==> config.mk <==
export PLATFORM = asap7
export DESIGN_NAME = lsu_mem_master
export DESIGN_NICKNAME = d
export VERILOG_FILES = /design/src/rtl/lsu_mem_master.sv
export SDC_FILE = /design/constraint.sdc
export NUM_CORES = 1
export LEC_CHECK = 0
export ABC_CLOCK_PERIOD_IN_PS = 255
export BUFFER_PORTS_ARGS = -buffer_cell BUFx2_ASAP7_75t_R
export CAP_MARGIN = 20
export CORE_MARGIN = 2
export CORE_UTILIZATION = 50
export CORNER = TC
export DETAILED_ROUTE_END_ITERATION = 10
export PLACE_DENSITY = 0.88
export REMOVE_ABC_BUFFERS = 1
export SLEW_MARGIN = 10
export SYNTH_ARGS = -nofsm -noshare
export SYNTH_HDL_FRONTEND = slang
export SYNTH_SLANG_ARGS = --single-unit
==> constraint.sdc <==
# times in ps, capacitances in fF
create_clock -name clk -period 255 [get_ports clk]
set_input_delay 12.75 -clock clk [delete_from_list [all_inputs] [get_ports clk]]
set_output_delay 12.75 -clock clk [all_outputs]
set_load 10 [all_outputs]
==> src/rtl/lsu_mem_master.sv <==
// lsu_mem_master
// Load/store initiator for the data port (port B) of the word-wide memory.
// Byte/half/word requests from the memory stage become word-aligned memory
// transactions. Loads return the addressed lane with sign or zero extension.
// Sub-word stores use a read-modify-write sequence because the memory only
// writes full words.
//
// Ports:
//   clk, reset        clock; synchronous active-high reset
//   req_valid/ready   request handshake (ready only in IDLE, low in reset)
//   req_is_store      1 = store, 0 = load
//   req_size          00 byte, 01 half, 10 word, 11 illegal
//   req_unsigned      zero-extend loads when 1
//   req_addr          byte address
//   req_wdata         store data (low-order bytes used)
//   resp_valid        one-cycle completion pulse
//   resp_data         extended load data; 0 for stores and errors
//   resp_err          misaligned / illegal size / timeout
//   memOp, addrB, dinB            memory request (all registered)
//   doutB, bValid, NOTready       memory read data, data valid, stall
module lsu_mem_master #(
    parameter logic [1:0] MEM_DISABLE    = 2'b00,
    parameter logic [1:0] MEM_READ_SEXT  = 2'b01,
    parameter logic [1:0] MEM_READ_ZEXT  = 2'b10,
    parameter logic [1:0] MEM_WRITE      = 2'b11,
    parameter int         TIMEOUT_CYCLES = 16
) (
    input  logic        clk,
    input  logic        reset,
    input  logic        req_valid,
    output logic        req_ready,
    input  logic        req_is_store,
    input  logic [1:0]  req_size,
    input  logic        req_unsigned,
    input  logic [31:0] req_addr,
    input  logic [31:0] req_wdata,
    output logic        resp_valid,
    output logic [31:0] resp_data,
    output logic        resp_err,
    output logic [1:0]  memOp,
    output logic [31:0] addrB,
    output logic [31:0] dinB,
    input  logic [31:0] doutB,
    input  logic        bValid,
    input  logic        NOTready
);

    localparam int CNT_W = $clog2(TIMEOUT_CYCLES + 1);
    localparam logic [CNT_W-1:0] CNT_LAST = CNT_W'(TIMEOUT_CYCLES - 1);

    typedef enum logic [2:0] {IDLE, RD_REQ, RD_WAIT, WR_REQ, RESP} state_t;

    state_t           state;
    logic             reqIsStore;
    logic             reqUnsigned;
    logic [1:0]       reqSize;
    logic [1:0]       reqLane;
    logic [15:0]      reqWdata;
    logic [CNT_W-1:0] waitCnt;
    logic             badReq;

    // Lane extraction with sign or zero extension (little-endian lanes).
    function automatic logic [31:0] extractLoad(input logic [31:0] word,
                                                input logic [1:0]  lane,
                                                input logic [1:0]  size,
                                                input logic        isUns);
        logic [7:0]  b;
        logic [15:0] h;
        b = word[{lane, 3'b000} +: 8];
        h = lane[1] ? word[31:16] : word[15:0];
        case (size)
            2'b00:   return isUns ? {24'b0, b} : {{24{b[7]}}, b};
            2'b01:   return isUns ? {16'b0, h} : {{16{h[15]}}, h};
            default: return word;
        endcase
    endfunction

    // Replace the addressed byte/half lane of the read word; other lanes kept.
    function automatic logic [31:0] mergeStore(input logic [31:0] word,
                                               input logic [15:0] wdata,
                                               input logic [1:0]  lane,
                                               input logic [1:0]  size);
        logic [31:0] w;
        w = word;
        if (size == 2'b00)
            w[{lane, 3'b000} +: 8] = wdata[7:0];
        else
            w[{lane[1], 4'b0000} +: 16] = wdata;
        return w;
    endfunction

    assign req_ready = (state == IDLE) && !reset;

    assign badReq = (req_size == 2'b11) ||
                    (req_size == 2'b01 && req_addr[0]) ||
                    (req_size == 2'b10 && req_addr[1:0] != 2'b00);

    always_ff @(posedge clk) begin
        if (reset) begin
            state       <= IDLE;
            memOp       <= MEM_DISABLE;
            addrB       <= 32'h0;
            dinB        <= 32'h0;
            resp_valid  <= 1'b0;
            resp_data   <= 32'h0;
            resp_err    <= 1'b0;
            waitCnt     <= '0;
            reqIsStore  <= 1'b0;
            reqUnsigned <= 1'b0;
            reqSize     <= 2'b00;
            reqLane     <= 2'b00;
            reqWdata    <= 16'h0;
        end else begin
            case (state)
                IDLE: begin
                    if (req_valid) begin
                        reqIsStore  <= req_is_store;
                        reqUnsigned <= req_unsigned;
                        reqSize     <= req_size;
                        reqLane     <= req_addr[1:0];
                        reqWdata    <= req_wdata[15:0];
                        addrB       <= {req_addr[31:2], 2'b00};
                        resp_err    <= 1'b0;
                        resp_data   <= 32'h0;
                        if (badReq) begin
                            // Rejected without touching memory.
                            resp_err   <= 1'b1;
                            resp_valid <= 1'b1;
                            state      <= RESP;
                        end else if (req_is_store && req_size == 2'b10) begin
                            dinB  <= req_wdata;
                            memOp <= MEM_WRITE;
                            state <= WR_REQ;
                        end else begin
                            // RMW reads always use the signed read op.
                            memOp <= (!req_is_store && req_unsigned) ?
                                     MEM_READ_ZEXT : MEM_READ_SEXT;
                            state <= RD_REQ;
                        end
                    end
                end
                RD_REQ: begin
                    if (!NOTready) begin
                        waitCnt <= '0;
                        state   <= RD_WAIT;
                    end
                end
                RD_WAIT: begin
                    // Read op stays asserted here; the read is idempotent.
                    if (!NOTready) begin
                        if (bValid) begin
                            if (reqIsStore) begin
                                dinB  <= mergeStore(doutB, reqWdata, reqLane, reqSize);
                                memOp <= MEM_WRITE;
                                state <= WR_REQ;
                            end else begin
                                resp_data  <= extractLoad(doutB, reqLane, reqSize, reqUnsigned);
                                resp_valid <= 1'b1;
                                memOp      <= MEM_DISABLE;
                                state      <= RESP;
                            end
                        end else if (waitCnt == CNT_LAST) begin
                            resp_err   <= 1'b1;
                            resp_valid <= 1'b1;
                            memOp      <= MEM_DISABLE;
                            state      <= RESP;
                        end else begin
                            waitCnt <= waitCnt + 1'b1;
                        end
                    end
                end
                WR_REQ: begin
                    if (!NOTready) begin
                        resp_valid <= 1'b1;
                        memOp      <= MEM_DISABLE;
                        state      <= RESP;
                    end
                end
                RESP: begin
                    resp_valid <= 1'b0;
                    state      <= IDLE;
                end
                default: begin
                    memOp <= MEM_DISABLE;
                    state <= IDLE;
                end
            endcase
        end
    end

endmodule

==> results of run 1 <==
-- through the flow --
stage,utilization [%],hold slack (ps)
3_3_place_gp,60.31,47.91
6_report,74.11,2.388
4_1_cts,71.19,0.01489
3_5_place_dp,60.31,47.80
5_1_grt,74.11,-1.890
2_1_floorplan,-,7.459
-- timing repair --
item | in CTS | in global routing
cloned | 2 | 10
hold buffers | 210 | 17
gates resized for setup | 25 | 91
endpoints found under the hold margin | 105 | 17
setup endpoints to repair | 66 | 112
setup buffers | 8 | 21
pin swaps | 39 | 60
-- routing by layer --
| metal | track usage (%) | vias to the layer above | share of wire [%] |
|---|---|---|---|
| M7 | 0 | - | 0 |
| M6 | 0 | 0 | 0.049 |
| M5 | 4.502 | 2 | 6.0 |
| M3 | 24.74 | 1387 | 49 |
| M4 | 4.855 | 272 | 17 |
| M2 | 24.09 | 6163 | 29 |
| M1 | - | 4247 | - |
-- area by class of cell --
cell class,instances,area share (%)
multi-input combinational,580,38.67
inverter,147,4.077
clock buffer,19,2.508
sequential,128,23.37
clock inverter,13,1.505
tap,108,1.970
timing repair buffer,530,27.85
tie,2,0.05472
-- cell usage in the layout, fill, tap and decap left out, types with 17 or more instances in the layout --
cell        n
AO21x1     89
BUFx6f     46
BUFx3      74
AO32x1     20
DFFHQNx1  126
AND2x2     58
OA21x2     66
INVx1     143
AND3x1     20
OR3x1      32
BUFx2     402
AOI211x1   17
BUFx10     18
NAND2x1    40
OA211x2   119
-- state kept, by name, indices dropped and copies added, names as in the netlist --
signal,cells
resp_err,1
resp_valid,1
reqLane,2
waitCnt,5
reqSize,2
addrB,30
resp_data,32
memOp,2
dinB,32
reqUnsigned,1
state,3
reqIsStore,1
reqWdata,16
-- cell families after synthesis --
kind of cell           share of synthesized area [%]
AOI/OAI and AO/OA                              37.36
and+or+nand+nor                                17.08
other                                        0.03945
buffers and inverters                          11.85
DFF                                            33.67
-- critical path, stage by stage (launching register included) --
cell and delay (ps):
DFFHQNx1 55, BUFx3 28, BUFx6f 21, NAND2x2 12
OR3x1 22, AOI221x1 34, BUFx3 38, OA211x2 43
AOI211x1 19
-- worst paths after layout --
kind / to / from / slack, ps / cells past startpoint
worst max-delay path: dinB[30]$_SDFFE_PP0P_ / state[0]$_SDFFE_PP0P_ / -39 / 8
worst min-delay path: dinB[23]$_SDFFE_PP0P_ / req_wdata[23] / 2 / 5
worst max register to register: dinB[30]$_SDFFE_PP0P_ / state[0]$_SDFFE_PP0P_ / -39 / 8
worst min register to register: dinB[28]$_SDFFE_PP0P_ / dinB[28]$_SDFFE_PP0P_ / 59 / 1
-- power by group through the flow --
| stage | Sequential, W | Clock (W) | Combinational, W |
|---|---|---|---|
| 2_1_floorplan | 0.000947 | 0 | 0.00130 |
| 3_3_place_gp | 0.000912 | 0 | 0.00181 |
| 3_5_place_dp | 0.000914 | 0 | 0.00183 |
| 4_1_cts | 0.000890 | 0.000657 | 0.00202 |
| 5_1_grt | 0.000906 | 0.000682 | 0.00241 |
| 6_report | 0.000901 | 0.000665 | 0.00237 |
==> flow_summary.json, run 1 <==
{
  "layout_setup_ws_ps": -39.29,
  "p_int_w": 0.002299,
  "fin_crit_sh_pct": 115.4,
  "synth_top_cell_by_area": "DFFHQNx1",
  "die_y_um": 18.89,
  "async_flop_share_pct": 0,
  "syn-instance-count": 944,
  "yosys_warnings": 1,
  "synthesis.area_um2": 110.9,
  "ioPinCount": 206,
  "num_antenna_cells": 0,
  "max_freq_mhz": 3398,
  "cts_sinks": 128,
  "slew_viol_final": 0,
  "synthDistinctLibCells": 30,
  "grt_overflow_total": 0,
  "p_seq_share_pct": 22.9,
  "peakVddDrop_mv": 8.908,
  "swShare_pct": 41.51,
  "p_clk_share_pct": 16.9,
  "port_buffers": 203,
  "crit_fanout": 8,
  "syn_to_final_growth_pct": 44.20,
  "synth_most_common_cell": "INVx1",
  "clk_latency_ps": 87,
  "htreeDepth": 4,
  "hold_violations": 0,
  "die_w_um": 18.89,
  "nNetsFinal": 1511,
  "grt_usage_pct": 11.96,
  "synth.top_cell.area_share_pct": 33.67,
  "end_kind": "flop",
  "core_area_um2": 215.7,
  "clk_pin_slew_ps": 17,
  "routabilityCongestion": 0.5953,
  "cts_buffer_depth": 2,
  "cts_buffers": 17,
  "p_switching_w": 0.001632,
  "seq_area_um2": 37.35,
  "ant_nets": 0,
  "ys_ff_latch": 128,
  "finalPower_w": 0.003931,
  "netlist_top_cells_area": "DFFHQNx1 (34%), OA211x2 (13%), AO21x1 (7.2%)",
  "violations": "setup timing",
  "grt_pass1_vias": 10460,
  "drt-initial-drc-count": 430,
  "m3WireLength_um": 1991,
  "vias": 12070,
  "max-cap-violations": 0,
  "cts_tree": "built",
  "multiInputGateArea_um2": 61.82,
  "drt-m2-wl_um": 1162,
  "wl_per_cell_um": 2.670,
  "tightest_slew_ps": 92.67,
  "worstSetupStartpointType": "flop",
  "layoutNonFillerInstCount": 1527,
  "setup-violations-final": 124,
  "drive_gt1_share_pct": 59.41,
  "fin_worst_skew_ps": 7.525,
  "fillerInstances": 776,
  "m4_length_um": 676,
  "grt_first_pass_wirelength_um": 5567,
  "outcome": "complete, but fails checks",
  "cts_root_buf": "BUFx4",
  "synth_common_cells": "INVx1 (147), DFFHQNx1 (128), OA211x2 (119)",
  "dp_hpwl_um": 2408,
  "dp_cells": 1243,
  "fin_setup_tns_ps": -2258,
  "pre_cts_ws_ps": -21.06,
  "power.density_mw_per_mm2": 24590,
  "grt_max_degree": 40,
  "p_leak_nw": 160.1,
  "yosysSeqAreaShare_pct": 33.67,
  "grt_setup_unrepaired": "true",
  "wl_um": 4077,
  "drt-vias-per-instance": 7.905,
  "path_class": "flop to flop",
  "critPathArrivalTime_ps": 359,
  "avgSynthCellArea_um2": 0.1174,
  "fin_area_um2": 159.9,
  "fp-row-count": 54,
  "start_util_pct": 51.39,
  "maxSlewHeadroom_pct": 71.04,
  "hold_path_class": "input pin to flop",
  "required_ps": 320,
  "min_period_ps": 294.3,
  "fp.dieArea_um2": 356.8,
  "combPwrFrac_pct": 60.2,
  "place_area_um2": 130.1,
  "first_pass_iters": 4,
  "drcViolationCount": 0,
  "synth_ff_type": "DFFHQNx1"
}
(Power assumes the default switching activity.)
==> run 2: changes to the inputs <==
Settings changed: BUFFER_PORTS_ARGS -buffer_cell BUFx2_ASAP7_75t_R to -buffer_cell BUFx4_ASAP7_75t_R.
==> run 2 against run 1 <==
The flow still finishes with violations (setup timing). Core utilization barely moved. Global-route usage is 0.55 points lower. Sequential share of layout area barely moved. Hold slack better by 0.22 ps. Non-clock buffer count shrank 54. Combinational power decreased by 8.9%. Critical endpoint is now dinB[11]$_SDFFE_PP0P_. Register-to-register slack better by 13 ps. Critical path depth shrank 2. Final cell count shrank 3.5%. Sequential power is 0.6% lower. Clock-buffer cell count up 7. Die area unchanged.
==> flow_summary.json, run 2 (same netlist as run 1, synthesis figures left out) <==
{
  "critPathTopFamily": "buffers and inverters",
  "cts_sinks": 128,
  "p_leak_nw": 167.5,
  "slew_viol_final": 0,
  "fp-row-count": 54,
  "seq_area_um2": 37.34,
  "fin_crit_sh_pct": 110.4,
  "final_common_cell": "BUFx4",
  "path_buf_inv": 3,
  "crit_path_top_delay_cell": "DFFHQNx1",
  "htreeDepth": 4,
  "power.density_mw_per_mm2": 23970,
  "critPathArrivalTime_ps": 345,
  "grt_usage_pct": 11.41,
  "fin_setup_tns_ps": -1192,
  "hold_depth": 4,
  "crit_fanout": 16,
  "die_w_um": 18.89,
  "fp.dieArea_um2": 356.8,
  "drive_gt1_share_pct": 57.07,
  "cp_common_cell": "BUFx6f",
  "num_antenna_cells": 0,
  "cts_buffer_depth": 2,
  "syn_to_final_growth_pct": 44.12,
  "required_ps": 319,
  "start_util_pct": 51.39,
  "min_period_ps": 281.4,
  "cts_tree": "built",
  "routabilityCongestion": 0.5884,
  "multiInputGateArea_um2": 61.31,
  "grt_first_pass_wirelength_um": 5327,
  "grt_setup_unrepaired": "true",
  "ant_nets": 0,
  "wl_per_cell_um": 2.481,
  "cts_root_buf": "BUFx4",
  "wl_um": 3654,
  "cts_buffers": 17,
  "max_freq_mhz": 3553,
  "port_buffers": 203,
  "end_kind": "flop",
  "r2r_cells": 6,
  "clk_latency_ps": 86,
  "fin_worst_skew_ps": 6.220,
  "fillerInstances": 867,
  "hold_path_class": "input pin to flop",
  "worstSetupStartpointType": "flop",
  "ioPinCount": 206,
  "drcViolationCount": 0,
  "grt_max_degree": 38,
  "path_class": "flop to flop",
  "pre_cts_ws_ps": -17.40,
  "grt_pass1_vias": 10040,
  "clk_pin_slew_ps": 15,
  "grt_overflow_total": 0,
  "max-cap-violations": 0,
  "die_y_um": 18.89,
  "path_cells": "BUFx6f > BUFx6f > OR3x1 > AO221x2 > BUFx6f > AOI211x1",
  "drt-vias-per-instance": 7.542,
  "drt-initial-drc-count": 336,
  "layout_setup_ws_ps": -26.42,
  "critical_path_depth": 6,
  "dp_hpwl_um": 2415,
  "core_area_um2": 215.7,
  "violations": "setup timing",
  "crit_path_max_incr_delay_ps": 60,
  "setup-violations-final": 69,
  "nNetsFinal": 1457,
  "vias": 11110,
  "outcome": "complete, but fails checks",
  "reg_top3": "dinB x32, resp_data x32, addrB x30",
  "peakVddDrop_mv": 7.091,
  "final_cell_mix": "BUFx4 (204), BUFx2 (181), INVx1 (144)",
  "first_pass_iters": 4,
  "maxSlewHeadroom_pct": 59.07,
  "hold_violations": 0,
  "tightest_slew_ps": 131.0
}
[run 2: stage by stage]
stage               instance area, µm²  utilization, %  total power (W)  std cells  hold WS [ps]
floorplan                        104.2               -         0.002247        857         7.459
global placement                 135.6           62.86         0.002775       1237         55.54
detailed placement               135.6           62.86         0.002792       1237         55.29
CTS                              156.2           72.40         0.003691       1440       0.09610
global route                     159.8           74.07         0.003912       1473       -0.4166
finish                           159.8           74.07         0.003831       1473         2.609
[run 2: path summary, 6_finish.rpt]
path                               from                    end  slack, ps
setup reg to reg  state[1]$_SDFFE_PP0P_  dinB[11]$_SDFFE_PP0P_        -26
hold reg to reg   dinB[26]$_SDFFE_PP0P_  dinB[26]$_SDFFE_PP0P_         60
hold / removal                doutB[16]  dinB[16]$_SDFFE_PP0P_          3
setup / recovery  state[1]$_SDFFE_PP0P_  dinB[11]$_SDFFE_PP0P_        -26
[run 2: per-layer routing]
layer | track usage [%] | share of wire [%] | wire, µm
M4 | 5.005 | 16 | 580
M2 | 23.66 | 31 | 1122
M5 | 3.219 | 4.4 | 161
M3 | 23.48 | 49 | 1789
M7 | 0.1256 | 0 | 0
M6 | 0 | 0 | 0
[run 2: worst reg2reg max path, stage by stage (launching register included)]
cell,delay [ps]
DFFHQNx1,60
BUFx6f,29
BUFx6f,22
OR3x1,35
AO221x2,53
BUFx6f,35
AOI211x1,29
[run 2: repair_timing]
action	4_1_cts	5_1_grt
gates cloned	4	5
hold buffers	160	18
pin swaps	20	31
endpoints found under the setup margin	67	72
endpoints found under the hold margin	101	17
setup buffers	7	10
resized for setup	41	23
[run 2: report_power, final]
| group | internal, W | switching [W] | total [W] |
|---|---|---|---|
| clock network | 0.000502 | 0.000268 | 0.000770 |
| registers | 0.000819 | 0.0000774 | 0.000896 |
| logic | 0.00101 | 0.00115 | 0.00216 |
| total | 0.00233 | 0.00150 | 0.00383 |
[run 2: layout make-up]
class | instances | area share [%]
Clock buffer | 26 | 3.705
Clock inverter | 6 | 0.3467
Inverter | 147 | 4.088
Multi-Input combinational cell | 580 | 38.37
Sequential cell | 128 | 23.37
Tap cell | 108 | 1.971
Tie cell | 2 | 0.05475
Timing Repair Buffer | 476 | 28.10
==> run 3: changes to the inputs <==
Settings changed: GPL_TIMING_DRIVEN from default to 0.
==> run 3 against run 2 <==
Total power up 1.9%. Highest routed layer unchanged. Largest power group unchanged. Cell area up 1.6%. Global-route usage up 0.81 points. Final cell count down 0.41%. Sequential power up 2%. Clock skew up 1.2 ps. The run ends with hold timing, setup timing unresolved. Clock power down 17%.
==> flow_summary.json, run 3 (same netlist as run 1, synthesis figures left out) <==
{
  "path_class": "flop to flop",
  "grt_usage_pct": 12.21,
  "r2r_cells": 8,
  "num_antenna_cells": 0,
  "dp_hpwl_um": 2263,
  "clk_pin_slew_ps": 16,
  "wl_per_cell_um": 2.820,
  "min_period_ps": 305.9,
  "wl_um": 4137,
  "layout_setup_ws_ps": -50.90,
  "fp.dieArea_um2": 356.8,
  "max-cap-violations": 0,
  "slew_viol_final": 0,
  "fin_area_um2": 162.3,
  "final_common_cell": "BUFx4",
  "outcome": "complete, but fails checks",
  "first_pass_iters": 4,
  "final_cell_mix": "BUFx4 (204), BUFx2 (177), INVx1 (142)",
  "setup-violations-final": 125,
  "start_util_pct": 51.39,
  "cts_root_buf": "BUFx4",
  "hold_path_class": "input pin to flop",
  "cts_tree": "built",
  "fin_crit_sh_pct": 120.0,
  "die_y_um": 18.89,
  "crit_path_max_incr_delay_ps": 68,
  "crit_path_top_delay_cell": "DFFHQNx2",
  "syn_to_final_growth_pct": 46.38,
  "grt_overflow_total": 0,
  "drt-initial-drc-count": 357,
  "cts_sinks": 128,
  "grt_max_degree": 45,
  "path_buf_inv": 3,
  "peakVddDrop_mv": 9.024,
  "ioPinCount": 206,
  "end_kind": "flop",
  "min_from": "reset",
  "fillerInstances": 762,
  "place_area_um2": 131.2,
  "reg2reg_to": "dinB[14]$_SDFFE_PP0P_",
  "tightest_slew_ps": 131.5,
  "multiInputGateArea_um2": 63.53,
  "crit_fanout": 7,
  "critPathTopFamily": "compound AO/OA/AOI/OAI gates",
  "core_area_um2": 215.7,
  "cp_common_cell": "BUFx6f",
  "grt_first_pass_wirelength_um": 5635,
  "whs_endpoint": "dinB[29]$_SDFFE_PP0P_",
  "utilization_pct": 75.23,
  "grt_setup_unrepaired": "true",
  "drive_gt1_share_pct": 58.20,
  "layoutNonFillerInstCount": 1467,
  "pre_cts_ws_ps": -181.9,
  "rr_startpoint": "state[1]$_SDFFE_PP0P_",
  "violations": "hold timing, setup timing",
  "drcViolationCount": 0,
  "drt-vias-per-instance": 8.086,
  "required_ps": 321,
  "fp-row-count": 54,
  "ant_nets": 0,
  "port_buffers": 203,
  "seq_area_um2": 37.41,
  "max_freq_mhz": 3269,
  "r2r_slack_ps": -51,
  "path_cells": "BUFx6f > NAND2x2 > OA31x2 > AOI221x1 > BUFx3 > BUFx6f > OA211x2 > AOI211x1",
  "die_w_um": 18.89,
  "cts_buffers": 17,
  "fin_worst_skew_ps": 7.414,
  "grt_pass1_vias": 10170,
  "worstSetupStartpointType": "flop",
  "clk_latency_ps": 87,
  "routabilityCongestion": 0.5729,
  "cts_buffer_depth": 2,
  "maxSlewHeadroom_pct": 58.92,
  "vias": 11860,
  "reg_top3": "dinB x32, resp_data x32, addrB x30",
  "htreeDepth": 4,
  "hold_depth": 2,
  "p_leak_nw": 172.0,
  "holdWs_ps": -26.10,
  "critPathArrivalTime_ps": 372,
  "nNetsFinal": 1451,
  "hold_violations": 20,
  "dp_cells": 1185,
  "power.density_mw_per_mm2": 24050
}
run 3: cell types whose count changed in the layout (fill, tap and decap cells not counted), sizes merged:
cell	before	now
AO221	17	18
AO22	17	20
AND2	68	69
CKINVDC	0	2
AO21	91	92
INV	153	158
BUF	502	483
run 3: stage by stage:
step	power [W]	hold slack, ps	setup TNS (ps)
2_1_floorplan	0.002247	7.459	-35688
3_3_place_gp	0.002385	55.90	-50317
3_5_place_dp	0.002686	52.29	-16640
4_1_cts	0.003689	-29.29	-2409
5_1_grt	0.003968	-29.70	-4131
6_report	0.003903	-26.10	-3797
run 3: worst max path at each step:
stage	startpoint	endpoint	slack, ps	cells past startpoint
floorplan	reqLane[1]$_SDFFE_PP0P_	resp_data[15]$_SDFFE_PP0P_	-372	5
global placement	reqLane[1]$_SDFFE_PP0P_	resp_data[15]$_SDFFE_PP0P_	-485	5
detailed placement	state[1]$_SDFFE_PP0P_	dinB[22]$_SDFFE_PP0P_	-182	5
CTS	state[1]$_SDFFE_PP0P_	dinB[13]$_SDFFE_PP0P_	-38	8
global route	state[1]$_SDFFE_PP0P_	dinB[25]$_SDFFE_PP0P_	-54	8
finish	state[1]$_SDFFE_PP0P_	dinB[14]$_SDFFE_PP0P_	-51	8
run 3: power breakdown:
part / total (W) / internal (W) / switching [W]
Combinational: 0.00235 / 0.00111 / 0.00124
Sequential: 0.000915 / 0.000821 / 0.0000939
Clock: 0.000637 / 0.000345 / 0.000293
Total: 0.00390 / 0.00228 / 0.00162
run 3: cell type report:
cell class                 count  share of cell area (%)
sequential                   128                   23.05
clock inverter                13                   1.015
clock buffer                  19                   2.390
tie                            2                 0.05390
tap                          108                   1.941
timing repair buffer         464                   28.36
inverter                     147                   4.043
multi-input combinational    586                   39.14
run 3: timing repair:
item / in CTS / in global routing
hold buffers: 151 / 24
setup buffers: 50 / 12
setup endpoints to repair: 129 / 128
cloned: 11 / 5
endpoints found under the hold margin: 101 / 44
pin swaps: 30 / 24
gates resized for setup: 74 / 42
run 3: routing by layer:
layer | vias up | wire [µm] | GRT usage (%)
M4 | 235 | 708 | 5.393
M6 | 0 | 0 | 0
M3 | 1395 | 2019 | 25.45
M7 | - | 0 | 0
M2 | 6089 | 1166 | 24.39
M1 | 4143 | - | -
M5 | 0 | 243 | 4.148
